$ cat src/rtl/rsa_modexp_core.sv
// RSA modular-exponentiation engine: C = M^E mod N, left-to-right square-and-multiply over a
// bit-serial Blakley multiplier. Define RSA_SKIP_LEADING_ZEROS_EN to skip exponent bits above the MSB 1 of E.
//
// state  | meaning
// IDLE   | ready=1, waiting for in_valid
// WAIT   | one-cycle gap while the registered FIFO output settles
// REDUCE | base = MM(1, M) = M mod N
// SQR    | R = MM(R, R) for exponent bit k
// MUL    | R = MM(R, base) when E[k] = 1
// DONE   | publish R on cipht, pulse valid, raise ready
module rsa_modexp_core #(
  parameter int W      = 32,
  parameter int RD_LAT = 1
) (
  input  logic         hclk,
  input  logic         hresetn,
  input  logic [W-1:0] plaint,
  input  logic         in_valid,
  output logic         ready,
  input  logic [W-1:0] exp_e,
  input  logic [W-1:0] mod_n,
  output logic         valid,
  output logic [W-1:0] cipht
);

  localparam int IW = (W > 1) ? $clog2(W) : 1;

  typedef enum logic [2:0] {S_IDLE, S_WAIT, S_REDUCE, S_SQR, S_MUL, S_DONE} state_t;

  state_t        state_q;
  logic [W-1:0]  m_q, e_q, n_q, base_q, r_q, cipht_q;
  logic [W:0]    p_q, p_d;
  logic [IW-1:0] i_q, k_q, k_start;
  logic          ready_q, valid_q, e_zero;
  logic [W-1:0]  op_a, op_b;

  // One Blakley iteration; p < N on entry so the doubling never loses a bit.
  function automatic logic [W:0] mm_step(input logic [W:0] p, input logic [W-1:0] a,
                                         input logic [W-1:0] n, input logic b_bit);
    logic [W:0] t;
    t = {p[W-1:0], 1'b0};
    if (t >= {1'b0, n}) t = t - {1'b0, n};
    if (b_bit) begin
      t = t + {1'b0, a};
      if (t >= {1'b0, n}) t = t - {1'b0, n};
    end
    return t;
  endfunction

  always_comb begin
    op_a = r_q;
    op_b = r_q;
    case (state_q)
      S_REDUCE: begin op_a = W'(1); op_b = m_q; end
      S_MUL:    op_b = base_q;
      default:  ;
    endcase
    p_d = mm_step(p_q, op_a, n_q, op_b[i_q]);
  end

`ifdef RSA_SKIP_LEADING_ZEROS_EN
  always_comb begin
    k_start = '0;
    e_zero  = (e_q == '0);
    for (int j = 0; j < W; j++) begin
      if (e_q[j]) k_start = IW'(j);
    end
  end
`else
  always_comb begin
    k_start = IW'(W - 1);
    e_zero  = 1'b0;
  end
`endif

  always_ff @(posedge hclk or negedge hresetn) begin
    if (!hresetn) begin
      state_q <= S_IDLE;
      m_q     <= '0;
      e_q     <= '0;
      n_q     <= '0;
      base_q  <= '0;
      r_q     <= '0;
      cipht_q <= '0;
      p_q     <= '0;
      i_q     <= '0;
      k_q     <= '0;
      ready_q <= 1'b1;
      valid_q <= 1'b0;
    end else begin
      valid_q <= 1'b0;
      case (state_q)
        S_IDLE: begin
          if (in_valid && ready_q) begin
            ready_q <= 1'b0;
            e_q     <= exp_e;
            n_q     <= mod_n;
            p_q     <= '0;
            i_q     <= IW'(W - 1);
            if (RD_LAT == 0) begin
              m_q     <= plaint;
              state_q <= S_REDUCE;
            end else begin
              state_q <= S_WAIT;
            end
          end
        end
        S_WAIT: begin
          m_q     <= plaint;
          state_q <= S_REDUCE;
        end
        S_REDUCE: begin
          if (n_q <= W'(1)) begin
            r_q     <= '0;
            state_q <= S_DONE;
          end else if (i_q != '0) begin
            p_q <= p_d;
            i_q <= i_q - 1'b1;
          end else begin
            base_q  <= p_d[W-1:0];
            r_q     <= W'(1);
            p_q     <= '0;
            i_q     <= IW'(W - 1);
            k_q     <= k_start;
            state_q <= e_zero ? S_DONE : S_SQR;
          end
        end
        S_SQR: begin
          if (i_q != '0) begin
            p_q <= p_d;
            i_q <= i_q - 1'b1;
          end else begin
            r_q <= p_d[W-1:0];
            p_q <= '0;
            i_q <= IW'(W - 1);
            if (e_q[k_q]) state_q <= S_MUL;
            else if (k_q == '0) state_q <= S_DONE;
            else k_q <= k_q - 1'b1;
          end
        end
        S_MUL: begin
          if (i_q != '0) begin
            p_q <= p_d;
            i_q <= i_q - 1'b1;
          end else begin
            r_q <= p_d[W-1:0];
            p_q <= '0;
            i_q <= IW'(W - 1);
            if (k_q == '0) begin
              state_q <= S_DONE;
            end else begin
              k_q     <= k_q - 1'b1;
              state_q <= S_SQR;
            end
          end
        end
        S_DONE: begin
          cipht_q <= r_q;
          valid_q <= 1'b1;
          ready_q <= 1'b1;
          state_q <= S_IDLE;
        end
        default: state_q <= S_IDLE;
      endcase
    end
  end

  assign ready = ready_q;
  assign valid = valid_q;
  assign cipht = cipht_q;

endmodule

$ cat config.mk
export PLATFORM = asap7
export DESIGN_NAME = rsa_modexp_core
export DESIGN_NICKNAME = d
export VERILOG_FILES = /design/src/rtl/rsa_modexp_core.sv
export SDC_FILE = /design/constraint.sdc
export NUM_CORES = 1
export LEC_CHECK = 0
export BUFFER_PORTS_ARGS = -buffer_cell BUFx4_ASAP7_75t_R
export CORE_MARGIN = 1
export CORE_UTILIZATION = 45
export CORNER = TC
export DETAILED_ROUTE_END_ITERATION = 10
export PLACE_DENSITY = 0.7
export SYNTH_ARGS = -nofsm -noshare
export SYNTH_HDL_FRONTEND = slang
export SYNTH_SLANG_ARGS = --single-unit
$ cat constraint.sdc
# times in ps, capacitances in fF
create_clock -name hclk -period 1640 [get_ports hclk]
set_input_delay 164 -clock hclk [delete_from_list [all_inputs] [get_ports hclk]]
set_output_delay 164 -clock hclk [all_outputs]
set_load 2 [all_outputs]
== Yosys cells after proc, flatten, opt, wreduce, memory -nomap -nowiden ==
Cells that the tools add are included.
Widths: inputs -> output; s select.

* Bits of input ports: 99
* Word-level logic and storage cells: 94
* Output and inout bits: 34
* Bits in registers: 239

* Add/subtract/negate cells: 5
* Equality and inequality tests: 14
* Muxes and demuxes: 40
* Bitwise logic cells: 2
* Reduce and logical (&&, ||, !) cells: 16
* Magnitude comparators: 5

{| class="wikitable"
|+ Operators with widths
! operator !! count
|-
| $mux 32 || 9
|-
| $pmux 32 s2 || 2
|-
| $pmux 32 s3 || 1
|-
| $ge 33x32->1 || 2
|-
| $mux 5 || 9
|-
| $add 33x32->33 || 1
|-
| $mux 33 || 1
|-
| $sub 33x32->33 || 1
|-
| $le 32x1->1 const B || 1
|-
| $sub 32x32->32 || 1
|-
| $pmux 5 s3 || 2
|-
| $mux 3 || 8
|-
| $pmux 3 s5 || 1
|-
| $ne 2x2->1 const B || 7
|-
| $lt 5x6->1 const B || 2
|-
| $bmux 1 s5 || 2
|-
| $sub 5x1->5 const B || 2
|-
| $reduce_and 3->1 || 3
|-
| $eq 3x2->1 const B || 2
|-
| $eq 3x3->1 const B || 2
|-
| $ne 3x3->1 const B || 2
|-
| $reduce_and 6->1 || 1
|-
| $reduce_bool 3->1 || 2
|-
| $logic_not 5->1 || 1
|-
| 11 further kinds || 17
|}

== Longest topological paths before layout ==
Gate-level depths: netlist of run 1.

* Depth in word-level cells: 9
* Gate-level depth with buffers: 35
* Depth with buffers taken out: 31

== Worst setup path after synthesis of run 1 ==
Ideal clock, no wire load.

* Path type: register -> register
* From: register n_q[1]
* To: register p_q[26]
* Data required time: 1614.1 ps
* Path slack: 477.3 ps
* Setup time: 25.9 ps
* Data arrival time: 1136.7 ps
* Clock period less this slack: 1162.7 ps
* Stages on the path, launching flop included: 34
* Cell sequence: DFFASRHQNx1 -> FAx1 -> INVx1 -> MAJx2 -> MAJx2 -> AO221x1 -> AO21x2 -> AOI211x1 -> BUFx2 -> BUFx3 -> BUFx2 -> AND2x2 -> AO21x1 -> INVx1 -> FAx1 -> FAx1 -> INVx1 -> FAx1 -> OR2x2 -> AND4x1 -> OR4x1 -> MAJx2 -> MAJx2 -> MAJx2 -> AO31x2 -> AO21x1 -> AO211x2 -> AOI221x1 -> OR3x2 -> NAND2x2 -> BUFx6f -> AND3x1 -> AOI221x1 -> OAI22x1

* Cells in the longest elaborated chain, start to end: 9

{| class="wikitable"
|+ RTL lines
! element !! line !! source
|-
| start, declared || 31 || <nowiki>logic [W-1:0] m_q, e_q, n_q, base_q, r_q, cipht_q;</nowiki>
|-
| start signal, assigned || 97 || <nowiki>n_q <= mod_n;</nowiki>
|-
| $sub 33x32->33 or $ge 33x32->1 (tied branches) || 42 || <nowiki>if (t >= {1'b0, n}) t = t - {1'b0, n};</nowiki>
|-
| $mux 33 || 42 ||
|-
| $add 33x32->33 || 44 || <nowiki>t = t + {1'b0, a};</nowiki>
|-
| $sub 32x32->32 or $ge 33x32->1 (tied branches) || 45 || <nowiki>if (t >= {1'b0, n}) t = t - {1'b0, n};</nowiki>
|-
| $mux 32 || 45 ||
|-
| $mux 32 || 43 || <nowiki>if (b_bit) begin</nowiki>
|-
| $mux 32 || 116, 129, 142 ||
|-
| $mux 32 || 113 || <nowiki>if (n_q <= W'(1)) begin</nowiki>
|-
| $pmux 32 s3 || 92 || <nowiki>case (state_q)</nowiki>
|-
| end signal, assigned || 117 || <nowiki>p_q <= p_d;</nowiki>
|-
| end signal, assigned || 130 || <nowiki>p_q <= p_d;</nowiki>
|-
| end signal, assigned || 143 || <nowiki>p_q <= p_d;</nowiki>
|-
| end, declared || 32 || <nowiki>logic [W:0] p_q, p_d;</nowiki>
|}

Parallel ways exist; a longest one is shown, timed or not. The select of a mux whose other input is x is not followed.
A chain may end at the register's enable or synchronous reset.

== Final worst setup path of run 1 ==
Same ends and word-level chain as after synthesis.

==> flow_summary.yaml, run 1 <==
run_status:
  status: "finished, final reports clean"
global_route:
  grt_max_degree: 114
  grt_pass1_wl_um: 15150
  grt_pass1_vias: 26060
  use_m2: 0.2952
  m3_usage: 0.2870
  grt.total_usage: 0.1334
  use_m4: 0.02492
  top_usage_layer: "M2"
  grt_overflow: 0
synth:
  avgSynthCellArea_um2: 0.1280
  syn_area_um2: 356.6
  synth_top_area_share: 0.2541
  synth-compound-area-share: 0.3118
  synth-main-ff-cell: "DFFASRHQNx1"
  ys_seq_area_frac: 0.2541
  synth_area_leader_cell: "DFFASRHQNx1"
  synthDistinctLibCells: 51
  synth_seq_cells: 239
  async_reset_ff_frac: 1.000
  synthTopCellsByArea: "DFFASRHQNx1 25%, AO21x1 6.3%, XNOR2x2 5.7%"
  synth_simple_gate_area_frac: 0.2773
  synthCells: 2786
  synthAdderAreaFrac: 0.01795
  synth_comb_area_leader: "compound AO/OA/AOI/OAI gates"
  synth_most_common_cell: "AO21x1"
  ys_warn_count: 1
  synth-xor-area-share: 0.07953
  synth_common_cells: "257 x AO21x1, 239 x DFFASRHQNx1, 212 x AND2x2, 199 x NAND2x1, 180 x INVx1"
clock_tree:
  cts_tree: "done"
  hold_buffers: 0
  cts_setup_buffers: 0
  clk_latency_ps: 91
  clock_sinks: 239
  cts_htree_levels: 1
  cts_resized: 0
  cts_root_buffer: "BUFx8"
  ctsLongestPathBuffers: 3
  clk_pin_slew_worst_paths_ps: 19
  cts_buffers: 16
drt:
  wirelength_um: 10400
  drcViolationCount: 0
  m4_length_um: 1145
  vias: 29680
  drt_iter0_drc: 929
  routed_via_density: 9.012
  firstDrtPassIters: 4
  wl_m2_um: 3435
  wl_m3_um: 5266
  ant_nets: 0
  wire_per_inst_um: 3.157
sta:
  drv_slew: 0
  setup_violations: 0
  setup_tns_ps: 0
  worst_slew_pin_slew_ps: 304.6
  skew_ps: 10.55
  hold_viol: 0
  fin_crit_ps: 1257
  fmax_mhz: 795.3
  slew_headroom: 0.04809
  period_share: 0.7667
  rsz0062_at_grt: "no"
finish:
  antennaDiodeCount: 0
  drive_above_1_share: 0.3394
  syn_to_final_growth_pct: 7.593
  nets: 3129
  fill_cells: 3911
  fin_area_um2: 383.7
worst_setup_path:
  cp_slowest_cell: "FAx1"
  rr_endpoint: "p_q[26]$_DFFE_PN0P_"
  cp_data_required_time_ps: 1700
  start_kind: "flop"
  r2r_start: "n_q[1]$_DFFE_PN0P_"
  critPathKind: "reg -> reg"
  r2r_setup_slack_ps: 383
  ff2ff_path_depth: 28
  critPathArrivalTime_ps: 1318
  crit_top_cell: "MAJx2"
  worst_setup_path_end_kind: "flop"
  cpPeakStageDelay_ps: 99
  critPathMaxFanout: 27
placement:
  globalplace.congestion: 0.6836
  dp_hpwl_um: 8106
  port_buffers: 132
  placed_area_um2: 376.5
min_path:
  hp-class: "reg -> reg"
  min-delay-start: "ready$_DFFE_PN1P_"
  min_to: "ready$_DFFE_PN1P_"
  hold_depth: 1
run:
  maxCapViolCount: 0
floorplan:
  dieArea_um2: 909.0
  core_area_um2: 780.9
  pin_count: 133
  die_h_um: 30.15
  placementRows: 103
  dieWidth_um: 30.15
  start_util: 0.4566
## cell families (layout without fill, tap and decap cells)
family,after synthesis,after routing
adders and majority gates,46,46
buffers and inverters,346,357
other,1,239
and+or+nand+nor,1061,1061
xor gates and xnor gates,176,176
AOI/OAI and AO/OA,917,917
DFF,239,239
## per-stage QoR
stage	std cells	hold slack, ps	util	setup slack [ps]
after detailed placement	3265	57.28	0.4822	414.0
after global routing	3293	58.70	0.4913	342.9
after CTS	3293	56.80	0.4913	402.7
final	3293	56.65	0.4913	382.6
after global placement	3265	57.23	0.4822	437.2
after floorplan	3024	54.90	-	477.3
## flip-flops by register name, indices dropped and copies added (netlist names)
name and cells:
base_q 32, cipht 32, e_q 32, m_q 32, n_q 32, p_q 32
r_q 32, i_q 5, k_q 5, state_q 3, ready 1, valid 1
## cell usage in the layout (no fill, tap or decap), types with 6 or more instances in the layout
cell type and n:
BUFx3 13, DFFASRHQNx1 239, OA21x2 147, AO21x1 257
AOI22x1 11, BUFx4 131, AND3x1 106, NAND3x1 26
AO32x1 37, OR2x2 65, AND2x2 212, AO22x1 35
BUFx16f 14, OA22x2 38, TIEHIx1 239, AND2x4 6
OR4x1 56, XNOR2x2 126, AOI21x1 54, OR3x1 109
AOI211x1 25, NOR3x1 15, OA211x2 100, AOI221x1 12
AND4x1 65, INVx1 179, AO31x2 18, AND5x1 18
OAI22x1 50, NOR2x1 175, XNOR2x1 9, NAND2x1 199
OA31x2 20, BUFx8 6, XOR2x2 41, AO221x1 26
OAI21x1 53, MAJx2 41, AO211x2 22
## per-layer routing
| metal | part of all wire | up-vias |
|---|---|---|
| M1 | - | 10270 |
| M2 | 0.33 | 16570 |
| M3 | 0.51 | 2458 |
| M4 | 0.11 | 371 |
| M5 | 0.051 | 9 |
| M6 | 0.00038 | 5 |
| M7 | 0.0018 | - |
## layout make-up
cell class                      count  area [um^2]  area share
Clock buffer                       22        5.817     0.01516
Clock inverter                      6        1.312    0.003420
Inverter                          180        7.888     0.02056
Multi-Input combinational cell   2200        244.8      0.6381
Sequential cell                   239        90.60      0.2361
Tap cell                          258        7.523     0.01961
Tie cell                          239        10.45     0.02725
Timing Repair Buffer              149        15.24     0.03971
## how the worst max path moves through the flow
| stage | to | startpoint | slack (ps) | cells after the start |
|---|---|---|---|---|
| 3_3_place_gp | p_q[26]$_DFFE_PN0P_ | n_q[1]$_DFFE_PN0P_ | 437 | 28 |
| 5_1_grt | p_q[26]$_DFFE_PN0P_ | n_q[1]$_DFFE_PN0P_ | 343 | 28 |
| 3_5_place_dp | p_q[26]$_DFFE_PN0P_ | n_q[1]$_DFFE_PN0P_ | 414 | 28 |
| 6_report | p_q[26]$_DFFE_PN0P_ | n_q[1]$_DFFE_PN0P_ | 383 | 28 |
| 2_1_floorplan | p_q[26]$_DFFE_PN0P_ | n_q[1]$_DFFE_PN0P_ | 477 | 33 |
| 4_1_cts | p_q[26]$_DFFE_PN0P_ | n_q[1]$_DFFE_PN0P_ | 403 | 28 |
## critical path, delay by kind of cell (launching register included)
kind / cells / cell delay (ps)
AND/OR/NAND/NOR: 6 / 265
buffers and inverters: 3 / 61
flip-flops: 1 / 88
AO/OA/AOI/OAI: 10 / 396
adder cells (fa/ha/maj): 9 / 391
Power of run 1 is left out: the tool's default activity adds up to more than one toggle a clock period on the data nets, which glitch-free logic cannot reach.
==> run 2: changes to the inputs <==
==> constraint.sdc (replaced) <==
# times in ps, capacitances in fF
create_clock -name hclk -period 1280 [get_ports hclk]
set_input_delay 128 -clock hclk [delete_from_list [all_inputs] [get_ports hclk]]
set_output_delay 128 -clock hclk [all_outputs]
set_load 2 [all_outputs]
==> flow_summary.yaml, run 2 (synthesis gave the netlist of run 1 again) <==
run_status:
  status: "finished, final reports clean"
worst_setup_path:
  worst_setup_path_end_kind: "flop"
  critPathArrivalTime_ps: 1288
  critPathKind: "reg -> reg"
  cp_data_required_time_ps: 1340
  cp_slowest_cell: "FAx1"
  critPathMaxFanout: 18
  startpoint: "n_q[1]$_DFFE_PN0P_"
  crit_top_cell: "MAJx2"
  ff2ff_path_depth: 29
  cpPeakStageDelay_ps: 98
  r2r_setup_slack_ps: 53
  start_kind: "flop"
  r2r_start: "n_q[1]$_DFFE_PN0P_"
  rr_endpoint: "p_q[26]$_DFFE_PN0P_"
finish:
  antennaDiodeCount: 0
  drive_above_1_share: 0.3411
  final_cell_mix: "257 x AO21x1, 239 x DFFASRHQNx1, 239 x TIEHIx1"
  multi_input_area_um2: 244.8
  final_common_cell: "AO21x1"
  seqCellArea_um2: 90.60
  fill_cells: 3916
  syn_to_final_growth_pct: 7.818
  nets: 3137
placement:
  port_buffers: 132
  dp_hpwl_um: 8074
  globalplace.congestion: 0.6992
floorplan:
  start_util: 0.4566
  die_h_um: 30.15
  core_area_um2: 780.9
  placementRows: 103
  dieArea_um2: 909.0
  pin_count: 133
  dieWidth_um: 30.15
sta:
  setup_tns_ps: 0
  setup_violations: 0
  skew_ps: 10.63
  hold_viol: 0
  slew_headroom: 0.2921
  fmax_mhz: 814.7
  fin_crit_ps: 1227
  rsz0062_at_grt: "no"
  worst_slew_pin_slew_ps: 226.5
  period_share: 0.9590
  drv_slew: 0
clock_tree:
  cts_tree: "done"
  clk_pin_slew_worst_paths_ps: 15
  hold_buffers: 0
  clk_latency_ps: 91
  cts_resized: 0
  ctsLongestPathBuffers: 3
  cts_root_buffer: "BUFx8"
  cts_setup_buffers: 0
  cts_htree_levels: 1
  clock_sinks: 239
  cts_buffers: 16
global_route:
  grt_pass1_wl_um: 14860
  grt_pass1_vias: 25770
  grt_max_degree: 136
  grt_overflow: 0
  grt.total_usage: 0.1305
drt:
  drt_iter0_drc: 817
  drcViolationCount: 0
  m4_length_um: 1173
  ant_nets: 0
  wl_m2_um: 3241
  vias: 29000
  wire_per_inst_um: 3.081
  wirelength_um: 10170
  firstDrtPassIters: 4
  wl_m3_um: 5247
  routed_via_density: 8.786
min_path:
  hp-class: "in -> async"
run:
  maxCapViolCount: 0
run 2: cell types whose count changed in the layout (fill, tap and decap cells not counted), sizes merged:
cell | before | now
BUF | 171 | 179
CKINVDC | 3 | 1
INV | 183 | 185
run 2: how the worst max path moves through the flow:
stage          cells after the start                     end
4_1_cts                           29     p_q[26]$_DFFE_PN0P_
2_1_floorplan                     33     p_q[26]$_DFFE_PN0P_
3_5_place_dp                      29     p_q[31]$_DFFE_PN0P_
3_3_place_gp                      29  base_q[26]$_DFFE_PN0P_
5_1_grt                           29     p_q[26]$_DFFE_PN0P_
6_report                          29     p_q[26]$_DFFE_PN0P_
run 2: area by class of cell:
cell class              instances  share of cell area
multi-input cells            2200              0.6368
repair buffers                157             0.04357
inverters                     180             0.02052
tie cells                     239             0.02719
clock buffers                  22             0.01452
well taps                     258             0.01957
flip-flops and latches        239              0.2357
clock inverters                 6            0.002162
run 2: stage by stage:
step | cells | hold WS (ps) | utilization | setup slack, ps | area, um^2
final | 3301 | 42.39 | 0.4923 | 52.52 | 384.5
after global routing | 3301 | 43.76 | 0.4923 | 18.52 | 384.5
after CTS | 3299 | 44.13 | 0.4912 | 65.89 | 383.6
after detailed placement | 3271 | 57.19 | 0.4830 | 81.68 | 377.2
after global placement | 3271 | 56.95 | 0.4830 | 100.2 | 377.2
after floorplan | 3024 | 54.90 | - | 117.3 | 367.0
run 2: metal layers:
| metal | vias up | global-route usage | part of all wire |
|---|---|---|---|
| M1 | 10280 | - | - |
| M2 | 16080 | 0.2786 | 0.32 |
| M3 | 2342 | 0.2859 | 0.52 |
| M4 | 292 | 0.02974 | 0.12 |
| M5 | 5 | 0.03741 | 0.048 |
| M6 | 5 | 0.0004119 | 0.00029 |
| M7 | - | 0.001233 | 0.0012 |
run 2: critical path: cells and delay by family, from the launching register on:
family,cells,cell delay [ps]
AO/OA/AOI/OAI,10,346
adder cells (fa/ha/maj),9,393
buffers and inverters,3,57
flip-flops,1,89
AND/OR/NAND/NOR,7,297
Power of run 2 is left out for the same reason.
==> run 3: changes to the inputs <==
--- a/config.mk
+++ b/config.mk
@@ -11,6 +11,7 @@
 export CORNER = TC
 export DETAILED_ROUTE_END_ITERATION = 10
 export PLACE_DENSITY = 0.7
+export REMOVE_ABC_BUFFERS = 1
 export SYNTH_ARGS = -nofsm -noshare
 export SYNTH_HDL_FRONTEND = slang
 export SYNTH_SLANG_ARGS = --single-unit
==> flow_summary.yaml, run 3 (synthesis gave the netlist of run 1 again) <==
run_status:
  status: "finished, final reports clean"
sta:
  hold_viol: 0
  setup_violations: 0
  worst_slew_pin_slew_ps: 242.6
  rsz0062_at_grt: "no"
  setup_tns_ps: 0
  skew_ps: 8.292
  fin_crit_ps: 1230
  drv_slew: 0
  fmax_mhz: 812.9
  period_share: 0.9611
  slew_headroom: 0.2420
floorplan:
  pin_count: 133
  dieWidth_um: 30.15
  die_h_um: 30.15
  placementRows: 103
  dieArea_um2: 909.0
  core_area_um2: 780.9
  start_util: 0.4566
worst_setup_path:
  critPathMaxFanout: 18
  critPathArrivalTime_ps: 1290
  cp_data_required_time_ps: 1340
  critPathKind: "reg -> reg"
  ff2ff_path_depth: 29
  cpPeakStageDelay_ps: 97
  start_kind: "flop"
  worst_setup_path_end_kind: "flop"
  crit_top_cell: "MAJx2"
  cp_slowest_cell: "FAx1"
finish:
  drive_above_1_share: 0.3405
  nets: 3135
  final_common_cell: "AO21x1"
  antennaDiodeCount: 0
  post-route-util: 0.4919
  syn_to_final_growth_pct: 7.732
  fill_cells: 3881
  final_cell_mix: "257 x AO21x1, 239 x DFFASRHQNx1, 239 x TIEHIx1"
clock_tree:
  cts_buffers: 16
  cts_tree: "done"
  cts_setup_buffers: 0
  ctsLongestPathBuffers: 3
  cts_root_buffer: "BUFx8"
  clk_latency_ps: 89
  hold_buffers: 0
  clk_pin_slew_worst_paths_ps: 18
  cts_htree_levels: 1
  clock_sinks: 239
  cts_resized: 0
drt:
  wirelength_um: 10240
  firstDrtPassIters: 4
  vias: 28980
  routed_via_density: 8.787
  wire_per_inst_um: 3.106
  ant_nets: 0
  drt_iter0_drc: 875
  drcViolationCount: 0
global_route:
  grt_max_degree: 101
  grt.total_usage: 0.1315
  grt_overflow: 0
  grt_pass1_vias: 25660
  grt_pass1_wl_um: 14920
min_path:
  hp-class: "in -> async"
run:
  maxCapViolCount: 0
placement:
  port_buffers: 132
  dp_hpwl_um: 8064
  globalplace.congestion: 0.6697
[run 3: cell types whose count changed in the layout (fill, tap and decap cells not counted), sizes merged]
cell / delta
INV: -3
BUF: -2
CKINVDC: +2
[run 3: critical path: cells and delay by family, from the launching register on]
kind            cells  cell delay, ps
fa+ha+maj           9             393
compound gates     10             352
simple gates        7             300
flops               1              87
buf+inv             3              57
[run 3: worst paths after layout]
check                                        start                   to  slack, ps
worst min register to register   ready$_DFFE_PN1P_    ready$_DFFE_PN1P_         58
max in group asynchronous                  hresetn    ready$_DFFE_PN1P_       1006
worst min-delay path                       hresetn  n_q[23]$_DFFE_PN0P_         39
worst max-delay path            n_q[1]$_DFFE_PN0P_  p_q[26]$_DFFE_PN0P_         50
min in group hclk                ready$_DFFE_PN1P_    ready$_DFFE_PN1P_         58
worst max register to register  n_q[1]$_DFFE_PN0P_  p_q[26]$_DFFE_PN0P_         50
[run 3: layer usage]
metal	vias to the layer above	global-route usage	routed length (um)
M7	-	0	0
M6	0	0	0
M5	0	0.03523	459
M4	272	0.02829	1286
M3	2405	0.2781	5124
M2	16030	0.2976	3371
M1	10280	-	-
[run 3: area by class of cell]
class	count	area [um^2]	share of cell area
Multi-Input combinational cell	2200	244.8	0.6373
Sequential cell	239	90.60	0.2358
Timing Repair Buffer	155	15.82	0.04118
Tie cell	239	10.45	0.02721
Inverter	180	7.888	0.02053
Tap cell	258	7.523	0.01958
Clock buffer	22	5.847	0.01522
Clock inverter	5	1.196	0.003112
[run 3: through the flow]
| step | instance area [um^2] | std cells | worst slack (ps) | hold slack (ps) |
|---|---|---|---|---|
| after floorplan | 353.8 | 2858 | -164.2 | 54.92 |
| after global placement | 377.1 | 3271 | 88.20 | 57.02 |
| after detailed placement | 377.1 | 3271 | 80.35 | 58.05 |
| after CTS | 384.2 | 3298 | 67.51 | 42.53 |
| after global routing | 384.2 | 3298 | 15.15 | 39.56 |
| final | 384.2 | 3298 | 49.83 | 38.57 |
Power of run 3 is left out for the same reason.
